[src/rtl/gray_pkg.sv]
// Shared Gray/binary conversion helpers, written at the widest supported width
// so callers zero-extend their operand and truncate the result back to WIDTH.
package gray_pkg;

    localparam int unsigned MAX_W = 16;
    localparam logic [MAX_W-1:0] MAX_BIN = '1;

    function automatic logic [MAX_W-1:0] bin2gray(input logic [MAX_W-1:0] b);
        return b ^ (b >> 1);
    endfunction

    // Each binary bit is the XOR of all Gray bits at or above it.
    function automatic logic [MAX_W-1:0] gray2bin(input logic [MAX_W-1:0] g);
        logic [MAX_W-1:0] b;
        b[MAX_W-1] = g[MAX_W-1];
        for (int i = int'(MAX_W) - 2; i >= 0; i--) begin
            b[i] = b[i+1] ^ g[i];
        end
        return b;
    endfunction

endpackage

[src/rtl/gray2bin_conv.sv]
// Combinational Gray-to-binary converter for the load path.
module gray2bin_conv
    import gray_pkg::*;
#(
    parameter int unsigned WIDTH = 3
) (
    input  logic [WIDTH-1:0] gray,
    output logic [WIDTH-1:0] bin_c
);

    always_comb begin
        bin_c = WIDTH'(gray2bin(MAX_W'(gray)));
    end

endmodule

[src/rtl/gray_counter_param.sv]
// Up/down Gray-code counter with load, optional saturation, sticky
// overflow/underflow flags, a boundary pulse and a binary shadow output.
module gray_counter_param
    import gray_pkg::*;
#(
    parameter int unsigned WIDTH    = 3,
    parameter bit          SATURATE = 1'b0
) (
    input  logic             Clk,
    input  logic             Reset,
    input  logic             En,
    input  logic             Up,
    input  logic             Load,
    input  logic [WIDTH-1:0] Load_val,
    input  logic             Clr_flags,
    output logic [WIDTH-1:0] Output,
    output logic [WIDTH-1:0] Bin,
    output logic             Overflow,
    output logic             Underflow,
    output logic             Wrap
);

    localparam logic [WIDTH-1:0] MAX = MAX_BIN[WIDTH-1:0];

    logic [WIDTH-1:0] cnt;
    logic [WIDTH-1:0] cnt_nxt;
    logic [WIDTH-1:0] gray_nxt;
    logic [WIDTH-1:0] load_bin;
    logic             ovf_nxt;
    logic             unf_nxt;
    logic             wrap_nxt;

    gray2bin_conv #(
        .WIDTH (WIDTH)
    ) u_load_conv (
        .gray  (Load_val),
        .bin_c (load_bin)
    );

    // Next count and flags; a boundary event overrides a same-edge flag clear.
    always_comb begin
        cnt_nxt  = cnt;
        ovf_nxt  = Clr_flags ? 1'b0 : Overflow;
        unf_nxt  = Clr_flags ? 1'b0 : Underflow;
        wrap_nxt = 1'b0;
        if (Load) begin
            cnt_nxt = load_bin;
        end else if (En && Up) begin
            if (cnt == MAX) begin
                ovf_nxt  = 1'b1;
                wrap_nxt = 1'b1;
                if (!SATURATE) begin
                    cnt_nxt = '0;
                end
            end else begin
                cnt_nxt = cnt + WIDTH'(1);
            end
        end else if (En) begin
            if (cnt == '0) begin
                unf_nxt  = 1'b1;
                wrap_nxt = 1'b1;
                if (!SATURATE) begin
                    cnt_nxt = MAX;
                end
            end else begin
                cnt_nxt = cnt - WIDTH'(1);
            end
        end
        gray_nxt = WIDTH'(bin2gray(MAX_W'(cnt_nxt)));
    end

    always_ff @(posedge Clk or negedge Reset) begin
        if (!Reset) begin
            cnt       <= '0;
            Output    <= '0;
            Overflow  <= 1'b0;
            Underflow <= 1'b0;
            Wrap      <= 1'b0;
        end else begin
            cnt       <= cnt_nxt;
            Output    <= gray_nxt;
            Overflow  <= ovf_nxt;
            Underflow <= unf_nxt;
            Wrap      <= wrap_nxt;
        end
    end

    assign Bin = cnt;

endmodule

[config.mk]
export PLATFORM = ihp-sg13g2
export DESIGN_NAME = gray_counter_param
export DESIGN_NICKNAME = d
export VERILOG_FILES = /design/src/rtl/gray_pkg.sv /design/src/rtl/gray2bin_conv.sv /design/src/rtl/gray_counter_param.sv
export SDC_FILE = /design/constraint.sdc
export NUM_CORES = 1
export LEC_CHECK = 0
export BUFFER_PORTS_ARGS = -buffer_cell sg13g2_buf_1
export CAP_MARGIN = 20
export CORE_AREA = 18 18 81 84
export CTS_BUF_LIST = sg13g2_buf_4 sg13g2_buf_8 sg13g2_buf_16
export CTS_CLUSTER_SIZE = 5
export DETAILED_ROUTE_END_ITERATION = 8
export DIE_AREA = 0 0 99 102
export GPL_TIMING_DRIVEN = 1
export MAX_ROUTING_LAYER = Metal4
export PLACE_DENSITY = 0.46
export SYNTH_ARGS = -nofsm -noshare
export SYNTH_HDL_FRONTEND = slang
export SYNTH_SLANG_ARGS = --single-unit
[constraint.sdc]
create_clock -name Clk -period 1.4 [get_ports Clk]
set_input_delay 0 -clock Clk [delete_from_list [all_inputs] [get_ports Clk]]
set_output_delay 0 -clock Clk [all_outputs]
set_load 0.05 [all_outputs]
## Word level (Yosys, flattened, before mapping)

Index checks and enable logic that the tools add are counted.

- Register bits: 9
- Bits of input ports: 9
- Output and inout port bits: 9
- Word-level logic and storage cells: 32

- $add $sub $neg: 2
- Eq/ne operators: 1
- Muxes and demuxes: 19
- Bitwise gates (word level): 3
- Reduce and logical (&&, ||, !) cells: 2

Operator list:

| operator | count |
|---|---|
| $mux 3 | 5 |
| $mux 1 | 14 |
| $add 3x1->3 const B | 1 |
| $eq 3x3->1 const B | 1 |
| $logic_not 3->1 | 1 |
| $sub 3x1->3 const B | 1 |
| $xor 3x2->3 | 1 |
| $xor 1x1->1 | 2 |
| $logic_and 1x1->1 | 1 |

## Depth between registers and ports, before layout

Gate-level depths: netlist of run 1.

- Word-level depth: 6
- Mapped depth: 5
- Gate-level depth less buffers: 4

## Cells and area by module

Synthesis of run 1 repeated with hierarchy kept, for this count alone.

- Cell total of the unflattened synthesis: 44
- Area total of the unflattened synthesis: 749.3 µm²

Modules (own cells, without submodules):

| module | times used | cells an instance | area an instance (µm²) | seq. area each (µm²) |
|---|---|---|---|---|
| gray_counter_param | 1 | 41 | 713.1 | 391.9 |
| gray2bin_conv | 1 | 3 | 36.3 | 0.0 |

## Least setup slack after synthesis of run 1

Ideal clock, no wire load.

- Kind: flip-flop to flip-flop
- From: register cnt[1] (netlist: Bin[1])
- To: register Output[2]
- Setup time: 0.122 ns
- Data arrival time: 0.855 ns
- Required time: 1.278 ns
- Path slack: 0.423 ns
- Cell stages (with the launch flop): 6
- Path buffers: 1
- Period minus slack after synthesis: 0.977 ns
- Cells stage by stage: dfrbpq_1 buf_8 and3_1 o21ai_1 xnor2_1 mux2_1

- Cells in the longest elaborated chain, start to end: 6
- Elaborated cells between the ends (all ways): 10
- Those cells by class: add/sub (2); eq/ne (1); mux (5); bitwise (1); reduce/logical (1)

Ends and longest elaborated chain:

| what | line | RTL |
|---|---|---|
| from (decl) | gray_counter_param.sv:25 | `logic [WIDTH-1:0] cnt;` |
| from (signal assigned) | gray_counter_param.sv:80 | `cnt <= cnt_nxt;` |
| $sub 3x1->3 / $logic_not 3->1 (equally long branches) | gray_counter_param.sv:66, gray_counter_param.sv:59 |  |
| $mux 3 | gray_counter_param.sv:59 | `if (cnt == '0) begin` |
| $mux 3 | gray_counter_param.sv:58 | `end else if (En) begin` |
| $mux 3 (*) | gray_counter_param.sv:48 | `end else if (En && Up) begin` |
| $mux 3 (*) | gray_counter_param.sv:46 | `if (Load) begin` |
| net cnt_nxt[2] | gray_counter_param.sv:26 | `logic [WIDTH-1:0] cnt_nxt;` |
| $xor 3x2->3 (*) | gray_pkg.sv:9 | `return b ^ (b >> 1);` |
| to (signal assigned) | gray_counter_param.sv:81 | `Output <= gray_nxt;` |
| to (decl) | gray_counter_param.sv:16 | `output logic [WIDTH-1:0] Output,` |

Mark *: on every way through the listed nets, which the timed path passes. The rest lies on a longest branch.

## Worst setup path after layout of run 1

Ends and elaborated chain as after synthesis.

==> metrics.cfg, run 1 <==
[run_status]
status=finished clean

[placed_design]
dpl_cell_area_um2=932.6
numPortBuffers=17
placed_cells=66
gp_congestion=0.5675
dp_hpwl_mm=1.205

[worst_setup_path]
critical-path-max-stage-delay_ns=0.22
crit_buf_inv=1
crit_path_end_kind=flop
setup.worst_path.class=flop to flop
start_kind=flop
cp_slowest_cell=dfrbpq_1
r2r-start=Bin[1]
timing.rr.end=Output[2]
worstPathRequired_ns=1.45
crit_path_start=Bin[1]
worstPathCellList=buf_1, and3_1, o21ai_1, xnor2_1, mux2_1
reg2regPathDepth=5
crit_fanout=5
cp.arrival_ns=0.95
cpLargestDelayFamily=flip-flops
r2r_setup_slack_ns=0.49

[run]
cap_violations=0

[timing]
drv_fanout=0
finalSetupViolations=0
rsz0062_at_grt=no
final_hold_viol_count=0
tightest_slew_ns=0.2271
slew_headroom=0.9094
max_freq_mhz=1102
skew_ns=0.0009356
fin_tns_setup_ns=0
slew_viol_final=0
fin_crit_sh=0.6484
period_minus_slack_ns=0.9078

[power_and_ir_drop]
combPwrFrac=0.258
switching_share=0.2721
internal_power_mw=0.4837
p_leak_nw=191.0
power_mw=0.6648
power_density_nw_per_um2=669.8
max-vdd-ir-drop_v=0.003055
pwr-share-clk=0.191
p_seq_frac=0.550
power.switching_mw=0.1809

[floorplanning]
dieArea_um2=10100
start_util=0.2136
die_y_um=102
taps=0
die_w_um=99
ios=18
rows=17
core_area_um2=4010

[final_layout]
fin_nets=81
multiInputGateArea_um2=373.8
drive_gt1_frac=0.04286
area_growth_pct=15.89
fin_util=0.2475
final_area_um2=992.5
register_area_um2=391.9
fillerInstances=284
antenna_cells=0
fin_cells=70

[detailed_routing]
routed_via_density=5.029
dr_total_vias=352
first_pass_iters=4
routedWlPerCell_um=20.89
drc=0
drtIter0Drc=17
ant_nets=0
wl_mm=1.462

[clocking]
path_clk_slew_ns=0.03
clock-sinks=8
clkLatencyLatePin_ns=0.16
h-tree-depth=1
root_buffer=buf_4
cts_tree=done
cts_setup_buffers=0
numCtsBuffers=3
clock_path_buffers=2
cts-resized-gates=0
holdBufCountCts=1

[synth]
synth_comb_area_leader=simple AND/OR/NAND/NOR gates
synth_compound_area_frac=0.1017
synth_top_cell_area_share=0.4576
ys_seq_elements=8
ys_types=20
synth_xor_area_frac=0.1186
synth-simple-area-share=0.1525
synth_nets=59
netlist_area_um2=856.4
synth-main-ff-cell=dfrbpq_1
synthMuxAreaShare=0.06356
yosysSeqAreaShare=0.4576
synth.most_common_cell=dfrbpq_1
netlist_top_cells_area=dfrbpq_1 (46%), xnor2_1 (6.8%), mux2_1 (6.4%)
synth_warnings=1
yosysTopAreaCell=dfrbpq_1
syn_inst=50
avgSynthCellArea_um2=17.13
synth_top_cells_by_count=dfrbpq_1 (8), nand2_1 (5), o21ai_1 (5)

[worst_hold_path]
hold_depth=3
min_to=Output[0]
hold_class=input pin to flop
min_from=Load_val[0]

[global_route]
grt_max_degree=9
grt-ovfl-total=0
grtUsageTotal=0.03038
grt_pass1_wl_mm=2.318
grt_pass1_vias=357
antenna_found_initial=0

## final cells by class
class	count	share of cell area
clock buffer	3	0.04388
timing repair buffer	21	0.1627
multi-input combinational	34	0.3766
inverter	4	0.02194
sequential	8	0.3949
## metal layers
layer | track usage | part of all wire | vias up | wire length (um)
Metal1 | - | - | 213 | -
Metal2 | 0.06394 | 0.60 | 139 | 873
Metal3 | 0.02787 | 0.40 | 0 | 588
Metal4 | 0 | 0 | 0 | 0
Metal5 | - | 0 | - | 0
## power by group through the flow
| stage | clock network (mW) | registers, mW | logic (mW) |
|---|---|---|---|
| final | 0.127 | 0.366 | 0.172 |
| after global routing | 0.145 | 0.370 | 0.187 |
| after CTS | 0.132 | 0.367 | 0.174 |
| after detailed placement | 0 | 0.370 | 0.173 |
| after global placement | 0 | 0.369 | 0.173 |
| after floorplan | 0 | 0.416 | 0.103 |
## cells in the final DEF (no fill, tap or decap)
cell,instances
mux2_1,3
nor3_1,2
nor2b_1,1
nor2_1,2
nand4_1,1
xnor2_1,4
and2_1,1
and3_1,1
a21oi_1,3
buf_4,3
xor2_1,3
dlygate4sd3_1,1
nand2_1,5
buf_1,20
a221oi_1,1
dfrbpq_1,8
nor4_1,1
inv_1,4
nand2b_1,1
o21ai_1,5
## logic make-up after synthesis
group           Yosys count
simple gates             15
compound gates            9
flops                     8
buf+inv                   8
xor+xnor                  7
mux                       3
## stage by stage
step | hold slack [ns] | setup WS (ns)
global placement | 0.1635 | 0.5157
detailed placement | 0.1622 | 0.5001
CTS | 0.02744 | 0.4909
global route | 0.03260 | 0.4231
finish | 0.02712 | 0.4922
floorplan | 0.08175 | 0.4235
## worst max-delay path by stage
stage / endpoint / slack (ns) / depth (start not counted)
finish: Output[2] / 0.49 / 5
global route: Output[2] / 0.42 / 5
CTS: Output[2] / 0.49 / 5
detailed placement: Output[2] / 0.50 / 5
global placement: Output[2] / 0.52 / 5
floorplan: Output[2] / 0.42 / 5
## worst reg2reg max path: stages, from the launching register on
cell	delay [ns]
dfrbpq_1	0.22
buf_1	0.14
and3_1	0.14
o21ai_1	0.07
xnor2_1	0.10
mux2_1	0.11
## registers in the layout, summed over array words and instances (netlist names)
signal,count
Output,3
Bin,2
Overflow,1
Underflow,1
Wrap,1
Note: power is estimated with default switching activity, not from simulation.
==> run 2: changes to the inputs <==
==> constraint.sdc (replaced) <==
create_clock -name Clk -period 0.85 [get_ports Clk]
set_input_delay 0 -clock Clk [delete_from_list [all_inputs] [get_ports Clk]]
set_output_delay 0 -clock Clk [all_outputs]
set_load 0.05 [all_outputs]
==> metrics.cfg, run 2 (synthesis results as in run 1) <==
[worst_setup_path]
crit_fanout=6  ; was 5
crit_buf_inv=1  ; unchanged
cp_slowest_cell=dfrbpq_2  ; was dfrbpq_1
cp.arrival_ns=0.81  ; was 0.95 ns
worstPathRequired_ns=0.89  ; was 1.45 ns
critical-path-max-stage-delay_ns=0.21  ; was 0.22 ns
worstPathCellList=buf_1, nor4_1, nand2_1, o21ai_1  ; was buf_1, and3_1, o21ai_1, xnor2_1, mux2_1
setup.worst_path.class=flop to flop  ; unchanged
start_kind=flop  ; unchanged
crit_path_end_kind=flop  ; unchanged
cpLargestDelayFamily=simple AND/OR/NAND/NOR gates  ; was flip-flops

[clocking]
numCtsBuffers=3  ; unchanged
cts-resized-gates=0  ; unchanged
clock_path_buffers=2  ; unchanged
clkLatencyLatePin_ns=0.17  ; was 0.16 ns
h-tree-depth=1  ; unchanged
path_clk_slew_ns=0.04  ; was 0.03 ns
clock-sinks=8  ; unchanged
cts_tree=done  ; unchanged
root_buffer=buf_4  ; unchanged

[timing]
max_freq_mhz=1303  ; was 1102 MHz
tightest_slew_ns=0.2298  ; was 0.2271 ns
rsz0062_at_grt=no  ; unchanged
drv_fanout=0  ; unchanged
hold_slack_ns=0.02105  ; was 0.02712 ns
slew_viol_final=0  ; unchanged
slew_headroom=0.9083  ; was 0.9094
skew_ns=0.001738  ; was 0.0009356 ns
finalSetupViolations=0  ; unchanged
final_hold_viol_count=0  ; unchanged
fin_crit_sh=0.9032  ; was 0.6484
period_minus_slack_ns=0.7677  ; was 0.9078 ns

[detailed_routing]
dr_total_vias=399  ; was 352
ant_nets=0  ; unchanged
drtIter0Drc=10  ; was 17
routed_via_density=5.620  ; was 5.029
first_pass_iters=3  ; was 4
wl_mm=1.706  ; was 1.462 mm
drc=0  ; unchanged
routedWlPerCell_um=24.03  ; was 20.89 um

[final_layout]
drive_gt1_frac=0.07042  ; was 0.04286
area_growth_pct=16.95  ; was 15.89%
antenna_cells=0  ; unchanged
largest_reg_flops=3  ; unchanged
final_common_cell=buf_1  ; unchanged
fin_util=0.2498  ; was 0.2475
fin_nets=81  ; unchanged
mostFrequentLayoutCells=buf_1 (20), dfrbpq_1 (6), nand2_1 (5), o21ai_1 (5), inv_1 (5)  ; was buf_1 (20), dfrbpq_1 (8), nand2_1 (5), o21ai_1 (5)
regMostFlops=Output  ; unchanged

[power_and_ir_drop]
power_density_nw_per_um2=1124  ; was 669.8 nW/um2
power_mw=1.126  ; was 0.6648 mW
p_leak_nw=188.0  ; was 191.0 nW
max-vdd-ir-drop_v=0.003498  ; was 0.003055 V

[global_route]
grt-ovfl-total=0  ; unchanged
antenna_found_initial=0  ; unchanged
grt_pass1_wl_mm=2.793  ; was 2.318 mm
grt_pass1_vias=420  ; was 357
grt_max_degree=9  ; unchanged
grtUsageTotal=0.03657  ; was 0.03038

[floorplanning]
dieArea_um2=10100  ; unchanged
rows=17  ; unchanged
taps=0  ; unchanged
core_area_um2=4010  ; unchanged
die_w_um=99  ; unchanged
start_util=0.2136  ; unchanged
die_y_um=102  ; unchanged
ios=18  ; unchanged

[placed_design]
dp_hpwl_mm=1.363  ; was 1.205 mm
gp_congestion=0.5437  ; was 0.5675
numPortBuffers=17  ; unchanged

[run_status]
status=finished clean  ; unchanged

[worst_hold_path]
hold_class=input pin to flop  ; unchanged

[run]
cap_violations=0  ; unchanged

run 2: layout make-up:
type | count | area [um2]
inverter | 4 | 21.77
multi-input combinational | 34 | 373.8
clock buffer | 3 | 43.55
sequential | 8 | 395.5
clock inverter | 1 | 5.443
fill | 298 | 3008
timing repair buffer | 21 | 161.5
run 2: through the flow:
step                      setup TNS (ns)  cells  setup slack, ns  area, um2
final                                  0     71          0.08232       1002
after global routing                   0     71          0.01779       1002
after CTS                              0     71          0.08331       1002
after detailed placement               0     66          0.09272      936.2
after global placement                 0     66           0.1070      936.2
after floorplan                 -0.02042     50         -0.02042      860.0
run 2: tightest hold or removal path, stage by stage:
cell	delay [ns]
buf_1	0.07
nand2_1	0.04
o21ai_1	0.04
run 2: power by group:
part | internal [mW] | switching (mW) | total (mW)
clock | 0.133 | 0.0971 | 0.230
combinational | 0.0960 | 0.190 | 0.286
sequential | 0.576 | 0.0335 | 0.610
run 2: per-layer routing:
metal / part of all wire / routed length, um / GRT usage
Metal3: 0.44 / 749 / 0.03976
Metal2: 0.56 / 951 / 0.06911
Metal4: 0.0029 / 5 / 0
Metal5: 0 / 0 / -
run 2: path summary, 6_finish.rpt:
kind,from,to,slack [ns],depth (start not counted)
worst max-delay path,Bin[0],Underflow,0.08,4
worst min-delay path,Load_val[0],Output[0],0.02,3
worst max register to register,Bin[0],Underflow,0.08,4
worst min register to register,Overflow,Overflow,0.29,2
max in group asynchronous,Reset,Overflow,0.64,1
min in group asynchronous,Reset,Bin[1],0.19,1
run 2: what timing repair did:
action | 4_1_cts | 5_1_grt
hold buffers | 1 | 0
setup buffers | 0 | 0
hold endpoints to repair | 1 | 0
==> run 3: changes to the inputs <==
--- a/config.mk
+++ b/config.mk
@@ -14,7 +14,8 @@
 export DIE_AREA = 0 0 99 102
 export GPL_TIMING_DRIVEN = 1
 export MAX_ROUTING_LAYER = Metal4
-export PLACE_DENSITY = 0.46
+export PLACE_DENSITY = 0.44
 export SYNTH_ARGS = -nofsm -noshare
 export SYNTH_HDL_FRONTEND = slang
+export SYNTH_HIERARCHICAL = 1
 export SYNTH_SLANG_ARGS = --single-unit
==> metrics.cfg, run 3 <==
[worst_setup_path]
cpLargestDelayFamily=compound AO/OA/AOI/OAI gates  ; was simple AND/OR/NAND/NOR gates
setup.worst_path.class=flop to flop  ; unchanged
r2r-start=Bin[1]  ; was Bin[0]
worstPathCellList=and4_1, a21o_1, a221oi_1, xnor2_1  ; was buf_1, nor4_1, nand2_1, o21ai_1
crit_path_start=Bin[1]  ; was Bin[0]
worstPathRequired_ns=0.88  ; was 0.89 ns
crit_buf_inv=0  ; was 1
critical-path-max-stage-delay_ns=0.21  ; about the same
crit_path_end_kind=flop  ; unchanged
cp_slowest_cell=dfrbpq_2  ; unchanged
crit_fanout=6  ; unchanged
cp.arrival_ns=0.90  ; was 0.81 ns
start_kind=flop  ; unchanged

[final_layout]
antenna_cells=0  ; unchanged
mostFrequentLayoutCells=buf_1 (21), dfrbpq_1 (6), nor2_1 (4), inv_1 (4)  ; was buf_1 (20), dfrbpq_1 (6), nand2_1 (5), o21ai_1 (5), inv_1 (5)
largest_reg_flops=3  ; unchanged
area_growth_pct=27.60  ; was 16.95%
fillerInstances=290  ; was 298
final_common_cell=buf_1  ; unchanged
fin_nets=78  ; was 81
regMostFlops=Output  ; unchanged
fin_util=0.2385  ; was 0.2498
drive_gt1_frac=0.07353  ; was 0.07042

[timing]
finalSetupViolations=2  ; was 0
postLayoutSetupSlackWorst_ns=-0.01998  ; was 0.08232 ns
rsz0062_at_grt=yes  ; was no
max_freq_mhz=1149  ; was 1303 MHz
fin_crit_sh=1.024  ; was 0.9032
tightest_slew_ns=0.2358  ; was 0.2298 ns
final_hold_viol_count=0  ; unchanged
fin_tns_setup_ns=-0.02017  ; was 0 ns
slew_viol_final=0  ; unchanged
drv_fanout=0  ; unchanged
period_minus_slack_ns=0.8700  ; was 0.7677 ns
slew_headroom=0.9060  ; was 0.9083
skew_ns=0.003970  ; was 0.001738 ns

[clocking]
numCtsBuffers=3  ; unchanged
path_clk_slew_ns=0.04  ; about the same
cts_tree=done  ; unchanged
cts-resized-gates=0  ; unchanged
h-tree-depth=1  ; unchanged
clock-sinks=8  ; unchanged
clock_path_buffers=2  ; unchanged
cts_setup_buffers=0  ; unchanged
clkLatencyLatePin_ns=0.17  ; about the same
root_buffer=buf_4  ; unchanged

[placed_design]
numPortBuffers=17  ; unchanged
place_ws_ns=-0.01611  ; was 0.09272 ns
gp_congestion=0.5830  ; was 0.5437
dp_hpwl_mm=1.267  ; was 1.363 mm

[power_and_ir_drop]
internal_power_mw=0.8018  ; was 0.8049 mW
pwr-share-clk=0.201  ; was 0.204
power_density_nw_per_um2=1158  ; was 1124 nW/um2
max-vdd-ir-drop_v=0.002260  ; was 0.003498 V
p_seq_frac=0.556  ; was 0.542
power.switching_mw=0.3052  ; was 0.3205 mW
p_leak_nw=193.0  ; was 188.0 nW
switching_share=0.2757  ; was 0.2848
combPwrFrac=0.243  ; was 0.254
power_mw=1.107  ; was 1.126 mW

[global_route]
grt_pass1_vias=398  ; was 420
grt_max_degree=9  ; unchanged
antenna_found_initial=0  ; unchanged
grtUsageTotal=0.03297  ; was 0.03657
grt-ovfl-total=0  ; unchanged
grt_pass1_wl_mm=2.548  ; was 2.793 mm

[detailed_routing]
wl_mm=1.529  ; was 1.706 mm
routedWlPerCell_um=22.49  ; was 24.03 um
drc=0  ; unchanged
dr_total_vias=359  ; was 399
routed_via_density=5.279  ; was 5.620
ant_nets=0  ; unchanged
drtIter0Drc=12  ; was 10
first_pass_iters=2  ; was 3

[synth]
synth_nets=53  ; was 59
synth_compound_area_frac=0.1090  ; was 0.1017
synth-simple-area-share=0.2107  ; was 0.1525
avgSynthCellArea_um2=17.03  ; was 17.13 um2
ys_seq_elements=8  ; unchanged
synth-main-ff-cell=dfrbpq_1  ; unchanged
yosysTopAreaCell=dfrbpq_1  ; unchanged
netlist_area_um2=749.3  ; was 856.4 um2
synth_top_cell_area_share=0.5230  ; was 0.4576
yosysSeqAreaShare=0.5230  ; was 0.4576
netlist_top_cells_area=dfrbpq_1 (52%), xnor2_1 (5.8%), xor2_1 (5.8%)  ; was dfrbpq_1 (46%), xnor2_1 (6.8%), mux2_1 (6.4%)
synth.most_common_cell=dfrbpq_1  ; unchanged
synth_top_cells_by_count=dfrbpq_1 (8), nor2_1 (4)  ; was dfrbpq_1 (8), nand2_1 (5), o21ai_1 (5)
syn_inst=44  ; was 50
synth_warnings=4  ; was 1
synth_comb_area_leader=simple AND/OR/NAND/NOR gates  ; unchanged
synthMuxAreaShare=0  ; was 0.06356
synth_xor_area_frac=0.1162  ; was 0.1186
ys_types=16  ; was 20

[floorplanning]
core_area_um2=4010  ; unchanged
dieArea_um2=10100  ; unchanged
die_y_um=102  ; unchanged
taps=0  ; unchanged
start_util=0.1869  ; was 0.2136
die_w_um=99  ; unchanged
ios=18  ; unchanged
rows=17  ; unchanged

[worst_hold_path]
min_from=Load_val[2]  ; was Load_val[0]
hold_class=input pin to flop  ; unchanged

[run]
cap_violations=0  ; unchanged

[run_status]
failed_checks=setup timing
status=complete, but fails checks  ; was finished clean

## run 3: cell count changes after synthesis, moves of 2 or more
| cell | previous run | this run |
|---|---|---|
| a21o_1 | 0 | 2 |
| nor2_1 | 2 | 4 |
| o21ai_1 | 5 | 3 |
| buf_8 | 2 | 0 |
| a21oi_1 | 3 | 0 |
| nor3_1 | 2 | 0 |
| nand2_1 | 5 | 3 |
| nand3_1 | 0 | 3 |
| mux2_1 | 3 | 0 |
## run 3: what timing repair did
item,CTS,global route
hold buffers,1,0
endpoints found under the setup margin,1,2
endpoints found under the hold margin,2,0
gates cloned,0,0
## run 3: tightest hold or removal path, stage by stage
cell	delay, ns
buf_1	0.08
a221oi_1	0.12
inv_1	0.03
## run 3: routing by layer
metal / vias up / routed length (um) / GRT usage
Metal4: 0 / 4 / 0
Metal1: 205 / - / -
Metal5: - / 0 / -
Metal3: 2 / 829 / 0.04274
Metal2: 152 / 695 / 0.05360
## run 3: layout make-up
| type | count | area, um2 | area share |
|---|---|---|---|
| multi-input combinational | 31 | 326.6 | 0.3416 |
| clock buffer | 3 | 43.55 | 0.04554 |
| timing repair buffer | 22 | 168.7 | 0.1765 |
| sequential | 8 | 395.5 | 0.4137 |
| clock inverter | 1 | 5.443 | 0.005693 |
| inverter | 3 | 16.33 | 0.01708 |
## run 3: worst paths after layout
kind | end | slack, ns | cells after the start
min in group asynchronous | Underflow | 0.20 | 1
worst min register to register | Underflow | 0.29 | 2
max in group asynchronous | Bin[0] | 0.63 | 1
worst max register to register | Output[1] | -0.02 | 4
worst min-delay path | Output[2] | 0.12 | 3
worst max-delay path | Output[1] | -0.02 | 4
## run 3: kinds of logic after synthesis
kind of cell | after synthesis
simple gates | 18
compound gates | 7
xor+xnor | 6
flops | 8
buf+inv | 5
## run 3: metrics by stage
step                area [um2]  hold slack [ns]  instances
floorplan                753.0          0.08175         44
global placement         890.9           0.1633         63
finish                   956.2           0.1161         68
CTS                      956.2           0.1164         68
detailed placement       890.9           0.1637         63
global route             956.2           0.1410         68
## run 3: power groups by stage
stage	Clock, mW	Combinational, mW	Sequential (mW)
after floorplan	0	0.0878	0.722
after global placement	0	0.272	0.621
after detailed placement	0	0.271	0.622
after CTS	0.226	0.274	0.617
after global routing	0.241	0.294	0.623
final	0.222	0.269	0.616
